===== src/rtl/uart_tx_arbiter.sv =====
// Round-robin arbiter feeding four byte requesters into one UART transmitter.
// All outputs are registered; a watchdog aborts transfers whose done pulse never arrives.
module uart_tx_arbiter #(
    parameter logic [19:0] TIMEOUT = 20'd100000
) (
    input  logic        clk_50M,
    input  logic        reset,
    input  logic [3:0]  req_in,
    input  logic [31:0] data_in,
    output logic [3:0]  ack_out,
    output logic [1:0]  grant_out,
    output logic        busy_out,
    output logic [7:0]  tx_data_out,
    output logic        tx_start_out,
    input  logic        tx_done_in,
    output logic        timeout_out
);

    typedef enum logic [1:0] {
        IDLE,
        START,
        WAIT_DONE
    } state_t;

    state_t      r_state;
    state_t      w_state_nxt;
    logic [1:0]  r_rr;
    logic [1:0]  w_rr_nxt;
    logic [19:0] r_wd;
    logic [19:0] w_wd_nxt;
    logic [3:0]  r_ack;
    logic [3:0]  w_ack_nxt;
    logic [1:0]  r_grant;
    logic [1:0]  w_grant_nxt;
    logic        r_busy;
    logic        w_busy_nxt;
    logic [7:0]  r_txd;
    logic [7:0]  w_txd_nxt;
    logic        r_txs;
    logic        w_txs_nxt;
    logic        r_tmo;
    logic        w_tmo_nxt;
    logic [1:0]  w_win;
    logic        w_found;
    logic        w_expired;

    // First pending requester at or above the pointer, wrapping 3->0.
    always_comb begin
        w_win   = r_rr;
        w_found = 1'b0;
        for (int k = 0; k < 4; k++) begin
            if (!w_found && req_in[r_rr + 2'(k)]) begin
                w_win   = r_rr + 2'(k);
                w_found = 1'b1;
            end
        end
    end

    assign w_expired = (r_wd == TIMEOUT - 20'd1);

    always_comb begin
        w_state_nxt = r_state;
        w_rr_nxt    = r_rr;
        w_wd_nxt    = r_wd;
        w_ack_nxt   = 4'b0000;
        w_grant_nxt = r_grant;
        w_busy_nxt  = r_busy;
        w_txd_nxt   = r_txd;
        w_txs_nxt   = 1'b0;
        w_tmo_nxt   = 1'b0;
        unique case (r_state)
            IDLE: begin
                if (w_found) begin
                    w_state_nxt = START;
                    w_ack_nxt   = 4'b0001 << w_win;
                    w_grant_nxt = w_win;
                    w_busy_nxt  = 1'b1;
                    w_txd_nxt   = data_in[{w_win, 3'b000} +: 8];
                end
            end
            START: begin
                w_state_nxt = WAIT_DONE;
                w_txs_nxt   = 1'b1;
                w_wd_nxt    = 20'd0;
            end
            WAIT_DONE: begin
                // A done pulse on the expiry cycle counts as a normal completion.
                if (tx_done_in || w_expired) begin
                    w_state_nxt = IDLE;
                    w_busy_nxt  = 1'b0;
                    w_rr_nxt    = r_grant + 2'd1;
                    w_tmo_nxt   = !tx_done_in;
                end else begin
                    w_wd_nxt = r_wd + 20'd1;
                end
            end
            default: begin
                w_state_nxt = IDLE;
            end
        endcase
    end

    always_ff @(posedge clk_50M) begin
        if (reset) begin
            r_state <= IDLE;
            r_rr    <= 2'd0;
            r_wd    <= 20'd0;
            r_ack   <= 4'b0000;
            r_grant <= 2'd0;
            r_busy  <= 1'b0;
            r_txd   <= 8'h00;
            r_txs   <= 1'b0;
            r_tmo   <= 1'b0;
        end else begin
            r_state <= w_state_nxt;
            r_rr    <= w_rr_nxt;
            r_wd    <= w_wd_nxt;
            r_ack   <= w_ack_nxt;
            r_grant <= w_grant_nxt;
            r_busy  <= w_busy_nxt;
            r_txd   <= w_txd_nxt;
            r_txs   <= w_txs_nxt;
            r_tmo   <= w_tmo_nxt;
        end
    end

    assign ack_out      = r_ack;
    assign grant_out    = r_grant;
    assign busy_out     = r_busy;
    assign tx_data_out  = r_txd;
    assign tx_start_out = r_txs;
    assign timeout_out  = r_tmo;

endmodule


===== config.mk =====
export PLATFORM = asap7
export DESIGN_NAME = uart_tx_arbiter
export DESIGN_NICKNAME = d
export VERILOG_FILES = /design/src/rtl/uart_tx_arbiter.sv
export SDC_FILE = /design/constraint.sdc
export NUM_CORES = 1
export LEC_CHECK = 0
export BUFFER_PORTS_ARGS = -buffer_cell BUFx2_ASAP7_75t_R
export CORE_ASPECT_RATIO = 1.2
export CORE_MARGIN = 3
export CORE_UTILIZATION = 55
export CORNER = BC
export DETAILED_ROUTE_END_ITERATION = 12
export PLACE_DENSITY = 0.81
export SYNTH_ARGS = -nofsm -noshare
export SYNTH_HDL_FRONTEND = slang
export SYNTH_SLANG_ARGS = --single-unit
export TNS_END_PERCENT = 20

===== constraint.sdc =====
# times in ps, capacitances in fF
create_clock -name clk_50M -period 360 [get_ports clk_50M]
set_clock_uncertainty 15 [all_clocks]
set_input_delay 18 -clock clk_50M [delete_from_list [all_inputs] [get_ports clk_50M]]
set_output_delay 18 -clock clk_50M [all_outputs]
set_load 5 [all_outputs]

==> impl_metrics.json, run 1 <==
{
  "status": "completed",
  "cp-end-kind": "flop",
  "ys_ff_latch": 41,
  "die_y_um": 14.7,
  "postRouteAntennaNets": 0,
  "pre_cts_slack_ps": 74.6,
  "synth-seq-area-share_pct": 34.6,
  "layoutNonFillerInstCount": 409,
  "grt_pass1_wl_mm": 1.22,
  "slowest_delay_ps": 54,
  "cp-start-kind": "flop",
  "clock_sinks": 41,
  "rsz0062_at_grt": "no",
  "fin_crit_sh_pct": 80.4,
  "r2r_slack_ps": 71,
  "grt_usage_pct": 4.81,
  "hold_end": "timeout_out",
  "synth.area.top_cells": "DFFHQNx1 35%, OAI21x1 5.7%, OR4x1 5.3%, INVx1 5.2%, AND2x2 5.1%",
  "grt_pass1_vias": 2493,
  "grt_overflow": 0,
  "crit_fanout": 9,
  "report.final.slew_viol_count": 0,
  "numCtsBuffers": 5,
  "yosysTopAreaCell": "DFFHQNx1",
  "drive_gt1_share_pct": 37.5,
  "worstSetupPathType": "reg2reg",
  "path_common_cell": "OR4x1",
  "wl_m3_um": 344,
  "area_delta_synth_final_pct": 19.0,
  "drv_cap": 0,
  "synthCells": 289,
  "highest_layer": "M5",
  "cts_resized": 0,
  "setup_tns_ps": 0,
  "clk_pin_slew_worst_paths_ps": 30,
  "cp.required_ps": 376,
  "p_total_mw": 0.447,
  "synth_fp_nets": 328,
  "max_freq_ghz": 3.46,
  "synth_cell_type_count": 28,
  "maxSlewHeadroom_pct": 71.6,
  "ios": 56,
  "clk_root_buffer_cell": "BUFx2",
  "grt_max_degree": 20,
  "ir_drop_uv": 3010,
  "gp_congestion": 0.565,
  "path_cells": "OR4x1 -> OR4x1 -> OR4x1 -> OR4x1 -> OR4x1 -> OAI21x1",
  "hpwl_um": 605,
  "hold_ws_ps": 2.84,
  "hold_viol": 0,
  "r2r_start": "r_wd[0]",
  "drc": 0,
  "syn_area_um2": 34.6,
  "tritoncts": "done",
  "diodes": 0,
  "cpLargestDelayFamily": "simple AND/OR/NAND/NOR gates",
  "wl_m4_um": 83,
  "core_area_um2": 60.1,
  "hp-start": "tx_done_in",
  "wl_m2_um": 329,
  "yosys_warnings": 1,
  "p_per_area_mw_per_mm2": 10900,
  "max_slew.worst_pin.slew_ps": 90.7,
  "syn_area_per_cell_um2": 0.120,
  "placedCellCount": 388,
  "worstPathArrival_ps": 305,
  "clock_latency_ps": 41,
  "io_buffers": 55,
  "wl_um": 794,
  "fp.dieW_um": 13.2,
  "htreeDepth": 2,
  "die_area_um2": 194,
  "reg2reg_depth": 6,
  "vias_per_cell": 6.81,
  "critical-path-slowest-cell": "DFFHQNx1",
  "worst_hold_path.num_cells": 4,
  "yosysTopAreaCellShare_pct": 34.6,
  "num_rows": 31,
  "vias": 2787,
  "final_nets": 385,
  "start_util_pct": 57.5,
  "fin_ws_ps": 70.6,
  "power.leakage_nw": 25.1,
  "finalSetupViolCount": 0,
  "post_drt_wl_per_cell_um": 1.94,
  "period_minus_slack_ps": 289,
  "drtIter0Drc": 50,
  "hold_path_class": "in2reg",
  "r2r-end": "r_wd[19]",
  "crit_buf_inv": 0,
  "cts.path.max_buffers": 2,
  "drt-pass1-iter-count": 4
}
==> synthesized netlist by cell type <==
master / number
OR4x1: 18
AND5x1: 1
AO32x1: 12
AND3x1: 15
NOR2x1: 17
OR2x2: 4
DFFHQNx1: 41
AND4x2: 1
BUFx2: 15
OA21x2: 15
NAND2x1: 9
AO22x1: 2
BUFx6f: 2
AOI22x1: 1
OA211x2: 4
AO31x2: 1
AO21x1: 7
AND4x1: 5
XOR2x2: 1
OR2x4: 2
OR3x1: 20
OAI21x1: 17
BUFx3: 1
OR4x2: 5
OR3x4: 1
INVx1: 41
AO221x1: 11
AND2x2: 20
==> placed cells by master (no fill, tap or decap), types with 15 or more instances in the layout <==
cell / instances
AND2x2: 20
AND3x1: 15
BUFx2: 73
DFFHQNx1: 41
INVx1: 41
NOR2x1: 17
OA21x2: 15
OAI21x1: 17
OR3x1: 20
OR4x1: 18
==> state kept, by name (all words and copies together), names as in the netlist, 2 cells and up <==
register     flops
r_wd            20
tx_data_out      8
ack_out          4
grant_out        2
r_rr             2
r_state          2
==> cell families (layout without fill, tap and decap cells) <==
logic type,count (synthesis),count (layout),synth area share (%)
compound gates,70,70,23.8
xor+xnor,1,1,0.464
buf+inv,59,117,9.44
flops,41,41,34.6
simple gates,118,118,31.7
==> through the flow <==
step	util (%)	area, um^2
2_1_floorplan	-	34.6
3_3_place_gp	64.8	38.9
3_5_place_dp	64.8	38.9
4_1_cts	68.4	41.1
5_1_grt	68.4	41.1
6_report	68.4	41.1
==> worst register-to-register path, delay by kind of cell (launching register included) <==
family / cells / stage delay, ps
AND/OR/NAND/NOR: 5 / 204
flip-flops: 1 / 54
AO/OA/AOI/OAI: 1 / 7
==> cell type report <==
type                       instances  area (um^2)
fill                             321         19.0
inverter                          41         1.79
tap                               62         1.81
clock buffer                       8         1.27
sequential                        41         12.0
multi-input combinational        189         19.4
timing repair buffer              68         4.96
==> how the worst max path moves through the flow <==
stage,depth (start not counted),slack [ps],from,to
global route,6,65,r_wd[0],r_wd[19]
floorplan,8,90,r_wd[0],r_wd[19]
finish,6,71,r_wd[0],r_wd[19]
detailed placement,6,75,r_wd[0],r_wd[19]
CTS,6,73,r_wd[0],r_wd[19]
global placement,6,78,r_wd[0],r_wd[19]
==> repair_timing <==
item / 4_1_cts / 5_1_grt
setup buffers: 0 / 0
endpoints found under the hold margin: 18 / 0
hold buffers: 13 / 0
==> routing by layer <==
layer | global-route usage, % | vias to the layer above
M1 | - | 1142
M2 | 10.8 | 1451
M3 | 8.81 | 174
M4 | 2.01 | 20
M5 | 1.77 | 0
M6 | 0 | 0
M7 | 0 | -
==> power by group <==
group          total, mW  internal [mW]  switching, mW
Combinational      0.103         0.0434         0.0590
Clock              0.154         0.0934         0.0607
Sequential         0.190          0.185        0.00514
Total              0.447          0.322          0.125
No activity file was read; power rests on OpenSTA's default activity.
==> inputs of run 2 (changes only) <==
- CORE_UTILIZATION: 55 -> 50
- PLACE_DENSITY: 0.81 -> 0.78
- clock period: 360 -> 255 ps (I/O delays scaled with it)
==> impl_metrics.json, run 2 (synthesized netlist as in run 1, its figures left out) <==
{
  "rsz0062_at_grt": "no",
  "ir_drop_uv": 3270,
  "grt_usage_pct": 4.68,
  "fin_ws_ps": 15.3,
  "diodes": 0,
  "gp_congestion": 0.534,
  "busiest_layer": "M2",
  "report.final.slew_viol_count": 0,
  "pre_cts_slack_ps": 18.2,
  "tritoncts": "done",
  "finalSetupViolCount": 0,
  "top_register": "r_wd",
  "numCtsBuffers": 5,
  "fin_crit_sh_pct": 94.0,
  "clk_pin_slew_worst_paths_ps": 28,
  "final_util_pct": 65.1,
  "use_m4_pct": 1.66,
  "crit_fanout": 4,
  "vias_per_cell": 6.65,
  "hpwl_um": 663,
  "drv_cap": 0,
  "grt_max_degree": 20,
  "num_rows": 32,
  "grt_use_m2_pct": 9.08,
  "die_y_um": 15.1,
  "drtIter0Drc": 122,
  "grt_pass1_vias": 2703,
  "vias": 2858,
  "status": "completed",
  "io_buffers": 55,
  "grt_util_m3_pct": 8.98,
  "start_util_pct": 52.9,
  "postRouteAntennaNets": 0,
  "hold_path_class": "in2reg",
  "grt_overflow": 0,
  "clock_sinks": 41,
  "wl_um": 827,
  "hold_viol": 0,
  "ios": 56,
  "htreeDepth": 2,
  "period_minus_slack_ps": 240,
  "max_slew.worst_pin.slew_ps": 77.2,
  "power.leakage_nw": 26.9,
  "core_area_um2": 65.3,
  "p_per_area_mw_per_mm2": 13700,
  "drt-pass1-iter-count": 4,
  "area_delta_synth_final_pct": 22.9,
  "cts_setup_buffers": 0,
  "fp.dieW_um": 13.6,
  "drc": 0,
  "worstSetupPathType": "reg2reg",
  "grt_pass1_wl_mm": 1.25,
  "largest_reg_flops": 20,
  "final_cell_mix": "78 x BUFx2, 41 x INVx1, 41 x DFFHQNx1, 20 x OR3x1, 20 x AND2x2",
  "post_drt_wl_per_cell_um": 1.92,
  "maxSlewHeadroom_pct": 75.9,
  "die_area_um2": 205,
  "clock_latency_ps": 40,
  "clk_root_buffer_cell": "BUFx2",
  "final_nets": 404,
  "cp-start-kind": "flop",
  "cts.path.max_buffers": 2,
  "final_common_cell": "BUFx2",
  "cp.required_ps": 270,
  "drive_gt1_share_pct": 40.7,
  "worstPathArrival_ps": 255,
  "cp-end-kind": "flop",
  "max_freq_ghz": 4.17
}
-- run 2: cell types whose count changed in the layout (fill, tap and decap cells not counted), sizes merged --
| cell | delta |
|---|---|
| BUF | +19 |
-- run 2: critical path: stages, from the launching register on --
cell,delay (ps)
DFFHQNx1,49
OR4x1,34
OR3x1,25
OR4x1,34
OR4x1,36
OR4x1,30
OAI21x1,7
-- run 2: cell type report --
cell class,count,area [um^2]
Inverter,41,1.79
Tap cell,64,1.87
Sequential cell,41,12.0
Fill cell,352,22.8
Multi-Input combinational cell,189,19.4
Clock buffer,8,0.904
Timing Repair Buffer,87,6.62
-- run 2: through the flow --
| step | setup TNS (ps) | hold slack (ps) | instance area [um^2] | std cells | power [mW] |
|---|---|---|---|---|---|
| after detailed placement | 0 | 15.7 | 40.4 | 405 | 0.423 |
| after CTS | 0 | 0.528 | 42.2 | 426 | 0.583 |
| final | 0 | 0.130 | 42.5 | 430 | 0.582 |
| after global placement | 0 | 15.5 | 40.4 | 405 | 0.422 |
| after floorplan | -14.7 | 0.957 | 34.6 | 289 | 0.388 |
| after global routing | 0 | 0.0294 | 42.5 | 430 | 0.600 |
-- run 2: repair_timing --
action                    in CTS  in global routing
hold endpoints to repair      19                  4
gates resized for setup        0                  0
hold buffers                  13                  4
-- run 2: layer usage --
layer  routed length [um]  vias up
M3                    371      195
M2                    271     1431
M6                      0        0
M1                      -     1180
M7                      0        -
M5                     97        0
M4                     86       52
-- run 2: worst paths after layout --
check	from	endpoint	slack, ps	cells after the start
worst max-delay path	r_wd[11]	r_wd[19]	15	6
worst min-delay path	data_in[10]	tx_data_out[2]	0.1	4
worst max register to register	r_wd[11]	r_wd[19]	15	6
worst min register to register	r_wd[19]	r_wd[19]	25	1
-- run 2: where the power goes --
| part | switching, mW | internal, mW |
|---|---|---|
| Clock | 0.0795 | 0.0845 |
| Combinational | 0.0850 | 0.0654 |
| Sequential | 0.00677 | 0.261 |
| Total | 0.171 | 0.411 |
